**src/rtl/pow_seq.sv**
```systemverilog
// Square-and-multiply sequencer computing y = x^n (IEEE-754 single) through a shared,
// externally registered multiplier. Optional zero/denormal bypass: define POW_ZERO_BYPASS_EN.
module pow_seq #(
  parameter int N_W     = 8,
  parameter int MUL_LAT = 1
) (
  input  logic           clk,
  input  logic           rst_n,
  input  logic           start,
  input  logic [31:0]    x,
  input  logic [N_W-1:0] n,
  output logic [31:0]    mul_a,
  output logic [31:0]    mul_b,
  input  logic [31:0]    mul_c,
  output logic [31:0]    result,
  output logic           done,
  output logic           busy
);

  localparam logic [31:0] ONE_F = 32'h3F80_0000;
  localparam int          CNT_W = (MUL_LAT < 1) ? 1 : $clog2(MUL_LAT + 1);
  localparam logic [CNT_W-1:0] CNT_LAST = CNT_W'(MUL_LAT);

  typedef enum logic [1:0] {S_IDLE, S_STEP, S_WAIT, S_DONE} state_t;
  typedef enum logic {OP_ACC, OP_SQ} op_t;

  state_t           state, state_nxt;
  op_t              op, op_nxt;
  logic [31:0]      acc, acc_nxt;
  logic [31:0]      base, base_nxt;
  logic [N_W-1:0]   e, e_nxt;
  logic             sgn, sgn_nxt;
  logic [CNT_W-1:0] cnt, cnt_nxt;
  logic [31:0]      mul_a_nxt, mul_b_nxt, result_nxt;

  // NOTE: sequential state uses non-blocking assignments so every register samples
  // the pre-edge values computed by the combinational block.
  always_ff @(posedge clk or negedge rst_n) begin
    if (!rst_n) begin
      state  <= S_IDLE;
      op     <= OP_ACC;
      acc    <= '0;
      base   <= '0;
      e      <= '0;
      sgn    <= 1'b0;
      cnt    <= '0;
      mul_a  <= '0;
      mul_b  <= '0;
      result <= '0;
    end else begin
      state  <= state_nxt;
      op     <= op_nxt;
      acc    <= acc_nxt;
      base   <= base_nxt;
      e      <= e_nxt;
      sgn    <= sgn_nxt;
      cnt    <= cnt_nxt;
      mul_a  <= mul_a_nxt;
      mul_b  <= mul_b_nxt;
      result <= result_nxt;
    end
  end

  // NOTE: every signal assigned here gets a default first so no path infers a latch.
  always_comb begin
    state_nxt  = state;
    op_nxt     = op;
    acc_nxt    = acc;
    base_nxt   = base;
    e_nxt      = e;
    sgn_nxt    = sgn;
    cnt_nxt    = cnt;
    mul_a_nxt  = mul_a;
    mul_b_nxt  = mul_b;
    result_nxt = result;

    case (state)
      S_IDLE: begin
        if (start) begin
`ifdef POW_ZERO_BYPASS_EN
          // Zero/denormal base with nonzero exponent is a signed zero; skip the multiplier.
          if ((x[30:23] == 8'h00) && (n != '0)) begin
            result_nxt = {x[31] & n[0], 31'b0};
            state_nxt  = S_DONE;
          end else begin
            acc_nxt   = ONE_F;
            base_nxt  = {1'b0, x[30:0]};
            e_nxt     = n;
            sgn_nxt   = x[31] & n[0];
            state_nxt = S_STEP;
          end
`else
          acc_nxt   = ONE_F;
          base_nxt  = {1'b0, x[30:0]};
          e_nxt     = n;
          sgn_nxt   = x[31] & n[0];
          state_nxt = S_STEP;
`endif
        end
      end

      S_STEP: begin
        cnt_nxt = '0;
        if (e == '0) begin
          result_nxt = {sgn, acc[30:0]};
          state_nxt  = S_DONE;
        end else if (e[0]) begin
          mul_a_nxt = acc;
          mul_b_nxt = base;
          op_nxt    = OP_ACC;
          state_nxt = S_WAIT;
        end else begin
          mul_a_nxt = base;
          mul_b_nxt = base;
          op_nxt    = OP_SQ;
          state_nxt = S_WAIT;
        end
      end

      S_WAIT: begin
        // Product is valid on the last WAIT cycle, MUL_LAT edges after operand launch.
        if (cnt == CNT_LAST) begin
          if (op == OP_ACC) begin
            acc_nxt   = mul_c;
            e_nxt[0]  = 1'b0;
          end else begin
            base_nxt  = mul_c;
            e_nxt     = e >> 1;
          end
          state_nxt = S_STEP;
        end else begin
          cnt_nxt = cnt + 1'b1;
        end
      end

      S_DONE: state_nxt = S_IDLE;

      default: state_nxt = S_IDLE;
    endcase
  end

  assign done = (state == S_DONE);
  assign busy = (state == S_STEP) || (state == S_WAIT);

endmodule

```
**config.mk**
```make
export PLATFORM = asap7
export DESIGN_NAME = pow_seq
export DESIGN_NICKNAME = d
export VERILOG_FILES = /design/src/rtl/pow_seq.sv
export SDC_FILE = /design/constraint.sdc
export NUM_CORES = 1
export LEC_CHECK = 0
export ABC_AREA = 1
export BUFFER_PORTS_ARGS = -buffer_cell BUFx4_ASAP7_75t_R
export CORE_MARGIN = 1
export CORE_UTILIZATION = 58
export CORNER = TC
export CTS_CLUSTER_SIZE = 28
export DETAILED_ROUTE_END_ITERATION = 8
export HOLD_SLACK_MARGIN = 12.0
export PLACE_DENSITY = 0.82
export SLEW_MARGIN = 20
export SYNTH_ARGS = -nofsm -noshare
export SYNTH_HDL_FRONTEND = slang
export SYNTH_SLANG_ARGS = --single-unit
export TNS_END_PERCENT = 10
```
**constraint.sdc**
```tcl
# times in ps, capacitances in fF
create_clock -name clk -period 290 [get_ports clk]
set_input_delay 29 -clock clk [delete_from_list [all_inputs] [get_ports clk]]
set_output_delay 29 -clock clk [all_outputs]
set_load 2 [all_outputs]
```
Yosys cells after proc, flatten, opt, wreduce, memory -nomap -nowiden

Cells that the tools add are included.

Output and inout port bits: 98
Bits of input ports: 75
Flip-flop bits (word level): 173
Word-level logic and storage cells: 54

Mux-type cells: 21
$add $sub $neg: 1
Equal/unequal tests: 7
Reduce and logical (&&, ||, !) cells: 12
Bitwise gates (word level): 2

Operators by type and width:

| cell                                                                   | count |
|---|---|
| 32-bit two-way mux                                                     | 7 |
| 32-bit one-hot mux with 2 select lines                                 | 2 |
| 8-bit two-way mux                                                      | 2 |
| 8-bit one-hot mux with 2 select lines                                  | 1 |
| 8-bit logical NOT                                                      | 1 |
| 2-bit != test (second input constant)                                  | 4 |
| 2-bit one-hot mux with 4 select lines                                  | 1 |
| 2-bit AND reduction                                                    | 4 |
| 4-bit AND reduction                                                    | 2 |
| 7-bit two-way mux                                                      | 1 |
| 2-bit equality test (second input constant)                            | 2 |
| 1-bit two-way mux                                                      | 4 |
| 2-bit two-way mux                                                      | 2 |
| 2-bit nonzero test                                                     | 2 |
| 3-bit AND reduction                                                    | 1 |
| 2-bit by 1-bit equality test with 1-bit output (second input constant) | 1 |
| 2-bit logical NOT                                                      | 1 |
| 1-bit one-hot mux with 2 select lines                                  | 1 |
| 1-bit adder (second input constant)                                    | 1 |
| 1-bit bitwise AND                                                      | 1 |
| 1-bit logical OR                                                       | 1 |
| 1-bit inverter                                                         | 1 |

Depth between registers and ports, before layout

Gate-level depths: netlist (run 1).

Depth in word-level cells: 3
Gate-level depth with buffers: 9
Mapped depth without buffers: 6

Least setup slack after synthesis (run 1)

Ideal clock, no wire load.

Kind: register to register
From: register state[0]
To: register base[21]
Setup slack: 27.8 ps
Path buffers: 3
Cell stages (with the launch flop): 9
Required time: 267.7 ps
Library setup time: 22.3 ps
Clock period less this slack: 262.2 ps
Data arrival time: 239.9 ps
Path through: DFFASRHQNx1 > BUFx3 > NAND2x2 > NOR2x1 > OAI21x1 > BUFx6f > BUFx6f > NAND2x1 > NAND2x1

Cells in the longest elaborated chain, start to end: 3
Elaborated cells on any way between the ends: 8
Classes of those cells: eq/ne: 4; mux: 1; reduce/logical: 3

Ends and longest elaborated chain:

| item                                                                        | line | text |
|---|---|---|
| start, declared                                                             | 27   | `state_t state, state_nxt;` |
| start signal, assigned                                                      | 51   | `state <= state_nxt;` |
| 2-bit equality test / 2-bit logical NOT (equally long branches)             | 77   | `case (state)` |
| 2-bit != test (no source line) / 2-bit nonzero test (equally long branches) | n/a  |  |
| 4-bit AND reduction (no source line)                                        | n/a  |  |
| end signal, assigned                                                        | 54   | `base <= base_nxt;` |
| end, declared                                                               | 30   | `logic [31:0] base, base_nxt;` |

Parallel ways exist; a longest one is shown, timed or not.
A chain may end at the register's enable or synchronous reset.

Worst setup path after layout (run 1)

From: register state[0]
To: register result[17]

Cells in the longest elaborated chain, start to end: 2

Ends and longest elaborated chain:

| item                                           | line | text |
|---|---|---|
| 2-bit by 1-bit equality test with 1-bit output | 77   |  |
| 2-bit AND reduction (no source line)           | n/a  |  |
| end signal, assigned                           | 60   | `result <= result_nxt;` |
| end, declared                                  | 15   | `output logic [31:0] result,` |

No other way between the ends.

==> run_results.csv, run 1 <==
group,metric,value,unit
status,status,"finished with violations",
status,violations,"setup timing",
logic_synthesis,ys_seq_area_share,45.4,%
timing,max_freq,3100,MHz
placed_design,placed_area,172,µm²
logic_synthesis,synth_cell_types,19,
cells_and_area,fin_area,192,µm²
detailed_routing,m2_length,991,µm
grt,overflow,0,
detailed_routing,wl_m4,358,µm
placed_design,placed_cells,1549,
clocking,insertion_delay,86,ps
clocking,clk_path_buf_depth,2,
timing,rsz0062_at_grt,"yes",
timing,finalCritPeriodShare,111,%
cells_and_area,area_growth,33.2,%
power_and_ir_drop,clkPwrFrac,13.6,%
floorplan,ioPinCount,173,
logic_synthesis,synth.top_cell.area_share,45.4,%
critical_path,critPathMaxStageDelay,67,ps
cells_and_area,layout_common_cells,"390 x NAND2x1, 203 x INVx1, 173 x DFFASRHQNx1, 173 x TIEHIx1, 171 x BUFx4",
grt,first_global_vias,9959,
timing,maxSlewViolCount,0,
power_and_ir_drop,total_leakage_power,134,nW
logic_synthesis,syn-instance-count,1123,
logic_synthesis,synth_top_area_cell,"DFFASRHQNx1",
logic_synthesis,yosysWarnings,1,
timing,worst_pin_slew,241,ps
power_and_ir_drop,swShare,44.8,%
critical_path,crit_family,"buffers and inverters",
grt,grt_max_degree,67,
floorplan,start_util,58.6,%
timing,relSlewSlack,24.7,%
detailed_routing,wl_m3,1680,µm
detailed_routing,initialDrtViolationCount,143,
logic_synthesis,postSynthAreaPerCell,0.128,µm²
power_and_ir_drop,seqPwrFrac,28.7,%
critical_path,worst_path_max_delay_cell,"DFFASRHQNx1",
detailed_routing,via_per_inst,6.11,
critical_path,path_buf_inv,4,
power_and_ir_drop,p_sw,1.89,mW
detailed_routing,routedWlPerCell,1.78,µm
placed_design,dp_hpwl,1980,µm
placed_design,place.gp.congestion,0.554,
critical_path,critical_path_class,"flip-flop to flip-flop",
floorplan,die_y,17.8,µm
cells_and_area,finalNonFillerCells,1758,
timing,skew,6.37,ps
power_and_ir_drop,peakVddDrop,10700,µV
timing,setup_slack,-32.3,ps
worst_hold_path,hold_path.class,"input port to flip-flop",
power_and_ir_drop,power_density,22000,mW/mm²
cells_and_area,nets,1704,
timing,final-setup-viol-count,36,
logic_synthesis,synth-seq-cells,173,
clocking,numCtsBuffers,17,
run,maxCapViolCount,0,
floorplan,core_area,246,µm²
clocking,clk_pin_slew,19,ps
cells_and_area,diodes,0,
critical_path,cp_data_required_time,366,ps
logic_synthesis,synthTopCellsByArea,"DFFASRHQNx1 45%, NAND2x1 24%, OAI21x1 13%, INVx1 6.2%, NOR2x1 3.8%",
detailed_routing,firstDrtPassIters,4,
timing,min_period,322,ps
detailed_routing,ant_nets,0,
clocking,htree_num_levels,4,
detailed_routing,drc,0,
detailed_routing,dr_total_vias,10700,
grt,grt_pass1_wl,4900,µm
critical_path,cp_max_fo,58,
critical_path,path_cells,"BUFx3 -> INVx4 -> NAND2x2 -> BUFx3 -> BUFx10 -> OAI21x1 -> OAI21x1",
power_and_ir_drop,p_int,2.33,mW
clocking,clock-sinks,173,
placed_design,port_buffers,172,
logic_synthesis,syn-cell-area,144,µm²
critical_path,worstPathArrival,398,ps
floorplan,die_x,17.8,µm
clocking,cts_root_buf,"BUFx4",
power_and_ir_drop,power_frac_comb,57.7,%
cells_and_area,utilization,78.1,%
clocking,cts_tree,"built",
cells_and_area,final_common_cell,"NAND2x1",
floorplan,die-area,316,µm²
critical_path,end_kind,"flip-flop",
grt,track_usage,11.8,%
floorplan,rows,58,
cells_and_area,drive_gt1_share,26.2,%
timing,finalHoldViolations,0,
critical_path,critPathLaunchType,"flip-flop",
detailed_routing,wl,3130,µm
## power by group through the flow
stage          logic, mW  registers [mW]  clock network [mW]
2_1_floorplan       1.74            1.21                   0
3_3_place_gp        2.16            1.23                   0
3_5_place_dp        2.18            1.23                   0
4_1_cts             2.33            1.21               0.577
5_1_grt             2.55            1.23               0.599
6_report            2.44            1.21               0.574
## stage by stage
| step | setup WS [ps] | power (mW) | setup TNS, ps | hold slack, ps |
|---|---|---|---|---|
| final | -32.3 | 4.22 | -673 | 14.9 |
| after CTS | -1.84 | 4.12 | -1.84 | 12.2 |
| after global routing | -10.1 | 4.37 | -163 | 12.8 |
| after detailed placement | 7.53 | 3.41 | 0 | 52.2 |
| after floorplan | 27.8 | 2.95 | 0 | 7.84 |
| after global placement | 16.1 | 3.39 | 0 | 52.6 |
## path summary, 6_finish.rpt
kind / startpoint / end / slack, ps / cells after the start
hold / removal: mul_c[1] / acc[1] / 15 / 6
setup reg to reg: state[0] / result[17] / -32 / 7
hold reg to reg: acc[16] / result[16] / 56 / 1
max in group asynchronous: rst_n / result[0] / 148 / 7
setup / recovery: state[0] / result[17] / -32 / 7
min in group asynchronous: rst_n / base[27] / 18 / 5
## layer usage
layer / up-vias / GRT usage, % / share of wire [%]
M1: 4160 / - / -
M5: 0 / 2.94 / 3.1
M6: 0 / 0 / 0
M7: - / 0 / 0
M3: 732 / 26.1 / 54
M2: 5725 / 25.9 / 32
M4: 121 / 2.83 / 11
## flip-flops by register name, indices dropped and copies added, names as in the netlist
name / flops
acc: 32
base: 32
cnt: 1
e: 8
mul_a: 32
mul_b: 32
op: 1
result: 32
sgn: 1
state: 2
## what timing repair did
item,CTS,global route
gates cloned,3,6
setup buffers,11,8
pin swaps,2,5
resized for setup,10,27
hold buffers,146,1
endpoints found under the setup margin,1,81
endpoints found under the hold margin,127,1
## cells by family (layout without fill, tap and decap cells)
| group | after synthesis | after routing | share of synthesized area (%) |
|---|---|---|---|
| AND/OR/NAND/NOR | 470 | 470 | 28.6 |
| flip-flops | 173 | 173 | 45.4 |
| AO/OA/AOI/OAI | 209 | 209 | 16.0 |
| other | 1 | 173 | 0.0303 |
| buffers and inverters | 270 | 617 | 9.92 |
## synthesized netlist by cell type
cell,number
AND2x2,9
AND3x1,1
AO21x1,43
AOI21x1,3
BUFx2,47
BUFx3,11
BUFx6f,6
DFFASRHQNx1,173
INVx1,204
INVx2,1
INVx3,1
NAND2x1,394
NAND2x2,1
NAND3x1,1
NOR2x1,63
OA21x2,1
OAI21x1,162
OR3x1,1
TIEHIx1,1
## final cells by class
class / instances / area [µm²]
clock buffer: 21 / 3.89
tap: 116 / 3.38
fill: 1183 / 53.9
inverter: 206 / 9.10
multi-input combinational: 679 / 64.7
clock inverter: 11 / 1.22
sequential: 173 / 65.6
tie: 173 / 7.57
timing repair buffer: 379 / 36.7
## worst reg2reg max path: cells and delay by family (launching register included)
kind | cells | stage delay, ps
compound gates | 2 | 138
buf+inv | 4 | 98
flops | 1 | 67
simple gates | 1 | 13
Power figures use the tool's default switching activity.
==> run 2: changes to the inputs <==
--- a/config.mk
+++ b/config.mk
@@ -7,13 +7,15 @@
 export LEC_CHECK = 0
 export ABC_AREA = 1
 export BUFFER_PORTS_ARGS = -buffer_cell BUFx4_ASAP7_75t_R
+export CELL_PAD_IN_SITES_DETAIL_PLACEMENT = 0
+export CELL_PAD_IN_SITES_GLOBAL_PLACEMENT = 1
 export CORE_MARGIN = 1
-export CORE_UTILIZATION = 58
+export CORE_UTILIZATION = 46
 export CORNER = TC
 export CTS_CLUSTER_SIZE = 28
 export DETAILED_ROUTE_END_ITERATION = 8
 export HOLD_SLACK_MARGIN = 12.0
-export PLACE_DENSITY = 0.82
+export PLACE_DENSITY_LB_ADDON = 0.1
 export SLEW_MARGIN = 20
 export SYNTH_ARGS = -nofsm -noshare
 export SYNTH_HDL_FRONTEND = slang
==> constraint.sdc (replaced) <==
# times in ps, capacitances in fF
create_clock -name clk -period 330 [get_ports clk]
set_input_delay 33 -clock clk [delete_from_list [all_inputs] [get_ports clk]]
set_output_delay 33 -clock clk [all_outputs]
set_load 2 [all_outputs]
==> run 2 against run 1 <==
- the run now ends clean
- die area rose by 23%
- utilization is 18 points lower
- global-route usage is 2.2 points lower
- sequential power is 12% lower
- first-iteration DRC count increased by 49%
- critical path depth up 1
- sequential cell count stayed put
- register-to-register slack improved by 42 ps
- sequential share of layout area grew 0.87 points
- critical path type unchanged
- largest cell class unchanged
==> run_results.csv, run 2 (synthesis gave the netlist of run 1 again) <==
group,metric,value,unit
detailed_routing,wl_m3,1490,µm
timing,finalHoldViolations,0,
critical_path,cp_max_fo,22,
critical_path,end_kind,"flip-flop",
timing,setup_slack,9.60,ps
timing,min_period,320,ps
detailed_routing,firstDrtPassIters,3,
cells_and_area,utilization,60.5,%
placed_design,place.gp.congestion,0.532,
timing,finalCritPeriodShare,97.1,%
status,status,"complete, no violations",
clocking,cts_root_buf,"BUFx4",
clocking,numCtsBuffers,17,
critical_path,cp_num_cells,8,
timing,maxSlewViolCount,0,
detailed_routing,routedWlPerCell,1.74,µm
floorplan,core_area,310,µm²
critical_path,critical_path_class,"flip-flop to flip-flop",
critical_path,crit_family,"buffers and inverters",
critical_path,path_cells,"BUFx3 -> BUFx3 -> NAND3x1 -> INVx2 -> OAI21x1 -> BUFx4 -> NAND2x1 -> NAND2x1",
detailed_routing,via_per_inst,5.94,
cells_and_area,area_growth,29.9,%
cells_and_area,fillerInstances,1775,
cells_and_area,diodes,0,
critical_path,worst_path_max_delay_cell,"DFFASRHQNx1",
detailed_routing,drc,0,
grt,track_usage,9.61,%
detailed_routing,wl,3010,µm
cells_and_area,nets,1662,
placed_design,placed_cells,1558,
cells_and_area,layout_common_cells,"392 x NAND2x1, 203 x INVx1, 173 x DFFASRHQNx1, 173 x TIEHIx1, 172 x BUFx4",
timing,skew,6.05,ps
detailed_routing,m2_length,1200,µm
timing,max_freq,3120,MHz
critical_path,r2r-end,"base[7]",
grt,grt_max_degree,67,
grt,first_global_vias,9468,
timing,relSlewSlack,50.7,%
power_and_ir_drop,peakVddDrop,10100,µV
cells_and_area,final_common_cell,"NAND2x1",
worst_hold_path,hold_depth,6,
clocking,clk_pin_slew,16,ps
worst_hold_path,hold_path.class,"input port to flip-flop",
critical_path,rrSetupSlack,10,ps
clocking,clock-sinks,173,
critical_path,r2r_cells,8,
critical_path,worstPathArrival,385,ps
power_and_ir_drop,power_density,19200,mW/mm²
clocking,cts_tree,"built",
detailed_routing,dr_total_vias,10300,
timing,worst_pin_slew,158,ps
run,maxCapViolCount,0,
cells_and_area,drive_gt1_share,24.0,%
detailed_routing,ant_nets,0,
placed_design,port_buffers,172,
clocking,insertion_delay,86,ps
worst_hold_path,hp-start,"x[7]",
timing,tns,0,ps
cells_and_area,finalNonFillerCells,1729,
placed_design,dp_slack,26.2,ps
critical_path,reg2reg_from,"state[1]",
detailed_routing,top_layer_used,"M5",
timing,final-setup-viol-count,0,
grt,grt_pass1_wl,4740,µm
floorplan,die-area,389,µm²
floorplan,start_util,46.6,%
clocking,clk_path_buf_depth,2,
detailed_routing,wl_m4,228,µm
critical_path,critPathLaunchType,"flip-flop",
floorplan,die_x,19.7,µm
power_and_ir_drop,total_leakage_power,127,nW
floorplan,die_y,19.7,µm
critical_path,path_buf_inv,4,
floorplan,rows,65,
critical_path,critPathMaxStageDelay,79,ps
placed_design,dp_hpwl,2030,µm
detailed_routing,initialDrtViolationCount,213,
clocking,htree_num_levels,4,
critical_path,cp_data_required_time,395,ps
timing,holdWs,15.9,ps
floorplan,ioPinCount,173,
worst_hold_path,hold-path-endpoint,"base[7]",
grt,overflow,0,
## run 2: how the worst max path moves through the flow
stage               slack (ps)       end  startpoint
floorplan                   68  base[21]    state[0]
global placement            32   base[7]    state[1]
detailed placement          26   base[7]    state[1]
CTS                          1      busy    state[1]
global route                -4      busy    state[1]
finish                      10   base[7]    state[1]
## run 2: timing repair
item,CTS,global route
pin swaps,3,2
hold buffers,133,0
gates resized for setup,10,3
endpoints found under the setup margin,1,1
hold endpoints to repair,111,0
setup buffers,4,1
cloned,0,2
## run 2: where the power goes
part | switching (mW) | internal (mW) | leakage (nW)
clock | 0.249 | 0.274 | 7.29
sequential | 0.129 | 0.933 | 28.9
combinational | 1.24 | 0.764 | 90.4
total | 1.62 | 1.97 | 127
## run 2: worst min-delay path: stages
cell and delay [ps]:
BUFx2 15, BUFx4 24, NAND2x1 12, OAI21x1 9, NAND2x1 13, NAND2x1 9
## run 2: layer usage
| layer | global-route usage [%] | up-vias |
|---|---|---|
| M1 | - | 4075 |
| M2 | 22.5 | 5619 |
| M3 | 19.7 | 465 |
| M4 | 2.09 | 109 |
| M5 | 2.60 | 0 |
| M6 | 0 | 0 |
| M7 | 0 | - |
## run 2: cell type report
class	instances	area [µm²]	share of cell area (%)
repair buffers	337	31.6	16.9
clock buffers	21	4.13	2.20
multi-input cells	679	64.5	34.4
flip-flops and latches	173	65.6	35.0
clock inverters	10	1.17	0.622
tie cells	173	7.57	4.04
well taps	130	3.79	2.02
inverters	206	9.07	4.84
## run 2: stage by stage
step | instance area (µm²) | power, mW
floorplan | 152 | 2.59
global placement | 171 | 2.97
detailed placement | 171 | 2.98
CTS | 187 | 3.59
global route | 187 | 3.74
finish | 187 | 3.59
==> run 3: changes to the inputs <==
--- a/config.mk
+++ b/config.mk
@@ -9,6 +9,7 @@
 export BUFFER_PORTS_ARGS = -buffer_cell BUFx4_ASAP7_75t_R
 export CELL_PAD_IN_SITES_DETAIL_PLACEMENT = 0
 export CELL_PAD_IN_SITES_GLOBAL_PLACEMENT = 1
+export CORE_ASPECT_RATIO = 1.2
 export CORE_MARGIN = 1
 export CORE_UTILIZATION = 46
 export CORNER = TC
==> run 3 against run 2 <==
- count of clock-buffer cells in the layout is 6 higher
- setup slack gained 3.3 ps
- sequential cell count unchanged
- critical path depth up 1
- utilization rose by 0.65 points
- register-to-register slack improved by 3 ps
- cell count grew 1.5%
- largest power group unchanged
==> run_results.csv, run 3 (synthesis gave the netlist of run 1 again) <==
group,metric,value,unit
status,status,"complete, no violations",
detailed_routing,via_per_inst,5.91,
placed_design,port_buffers,172,
grt,grt_pass1_wl,4900,µm
floorplan,ioPinCount,173,
timing,relSlewSlack,28.2,%
clocking,cts_tree,"built",
timing,rsz0062_at_grt,"no",
clocking,numCtsBuffers,17,
timing,finalHoldViolations,0,
floorplan,die_x,18.2,µm
cells_and_area,utilization,61.1,%
timing,maxSlewViolCount,0,
clocking,cts_root_buf,"BUFx4",
cells_and_area,layout_common_cells,"392 x NAND2x1, 204 x INVx1, 173 x DFFASRHQNx1, 173 x TIEHIx1, 172 x BUFx4",
clocking,clk_path_buf_depth,2,
timing,final-setup-viol-count,0,
timing,worst_pin_slew,230,ps
cells_and_area,nets,1677,
cells_and_area,drive_gt1_share,24.6,%
run,maxCapViolCount,0,
cells_and_area,multi_input_area,64.5,µm²
timing,holdWs,18.9,ps
power_and_ir_drop,peakVddDrop,10600,µV
grt,grt.m3_usage,20.5,%
cells_and_area,fillerInstances,1774,
timing,skew,5.31,ps
grt,use_m2,22.4,%
timing,max_freq,3150,MHz
critical_path,critPathLaunchType,"flip-flop",
clocking,insertion_delay,86,ps
cells_and_area,area_growth,30.6,%
timing,tns,0,ps
timing,finalCritPeriodShare,96.1,%
grt,busiest_layer,"M2",
floorplan,die-area,389,µm²
clocking,clock-sinks,173,
detailed_routing,m2_length,1140,µm
critical_path,cp_data_required_time,395,ps
critical_path,worstPathArrival,382,ps
power_and_ir_drop,p_total,3.61,mW
cells_and_area,diodes,0,
detailed_routing,drc,0,
placed_design,place.gp.congestion,0.548,
power_and_ir_drop,power_density,19100,mW/mm²
critical_path,end_kind,"flip-flop",
grt,overflow,0,
detailed_routing,wl,3050,µm
worst_hold_path,hold_path.class,"input port to flip-flop",
grt,track_usage,9.88,%
floorplan,core_area,308,µm²
grt,grtUsagem4,2.42,%
detailed_routing,initialDrtViolationCount,191,
power_and_ir_drop,total_leakage_power,127,nW
clocking,clk_pin_slew,18,ps
clocking,htree_num_levels,4,
floorplan,die_y,21.4,µm
floorplan,rows,71,
placed_design,dp_hpwl,2040,µm
floorplan,start_util,46.8,%
detailed_routing,wl_m4,233,µm
cells_and_area,seq_area,65.6,µm²
cells_and_area,final_common_cell,"NAND2x1",
detailed_routing,firstDrtPassIters,4,
detailed_routing,dr_total_vias,10400,
grt,grt_max_degree,89,
critical_path,cp_max_fo,18,
timing,min_period,317,ps
detailed_routing,wl_m3,1570,µm
detailed_routing,ant_nets,0,
detailed_routing,routedWlPerCell,1.74,µm
critical_path,critical_path_class,"flip-flop to flip-flop",
grt,first_global_vias,9660,
-- run 3: changes by cell type in the layout (fill, tap and decap cells not counted), sizes merged --
cell     before  now
CKINVDC       1    0
BUF         358  379
INV         215  209
-- run 3: final timing paths --
path                       startpoint         end  slack [ps]  depth (start not counted)
hold reg to reg               acc[12]  result[12]          56                          1
max in group asynchronous       rst_n  result[15]         210                          5
setup / recovery             state[1]    base[14]          13                          9
min in group asynchronous       rst_n      acc[1]          23                          5
setup reg to reg             state[1]    base[14]          13                          9
hold / removal              mul_c[30]     acc[30]          19                          6
-- run 3: repair_timing --
| item | CTS | global route |
|---|---|---|
| hold buffers | 146 | 0 |
| setup buffers | 3 | 5 |
| pin swaps | 1 | 2 |
| hold endpoints to repair | 122 | 0 |
| endpoints found under the setup margin | 1 | 1 |
| resized for setup | 10 | 1 |
-- run 3: through the flow --
step / setup slack [ps] / instance area (µm²) / instances
detailed placement: 28.9 / 172 / 1571
finish: 12.9 / 189 / 1755
CTS: 0.560 / 188 / 1750
global route: 1.73 / 189 / 1755
floorplan: 67.8 / 152 / 1295
global placement: 37.8 / 172 / 1571
-- run 3: critical path, stage by stage (launching register included) --
cell,delay (ps)
DFFASRHQNx1,69
BUFx3,29
BUFx3,23
NOR2x1,21
NAND2x1,22
AOI21x1,21
BUFx3,49
NAND2x1,16
BUFx2,23
NAND2x1,11
-- run 3: power by group --
part	switching, mW	internal (mW)	leakage, nW
Clock	0.223	0.305	7.46
Combinational	1.24	0.771	91.0
Sequential	0.127	0.934	28.9
Total	1.60	2.01	127
-- run 3: per-layer routing --
layer / vias to the layer above / part of all wire [%]
M1: 4104 / -
M2: 5665 / 37
M3: 487 / 51
M4: 108 / 7.6
M5: 2 / 3.6
M6: 0 / 0
M7: - / 0
-- run 3: cell type report --
cell class              instances  area share, %
inverters                     206           4.80
repair buffers                352           17.3
multi-input cells             679           34.2
tie cells                     173           4.01
clock buffers                  27           2.61
well taps                     142           2.20
clock inverters                 3          0.131
flip-flops and latches        173           34.8
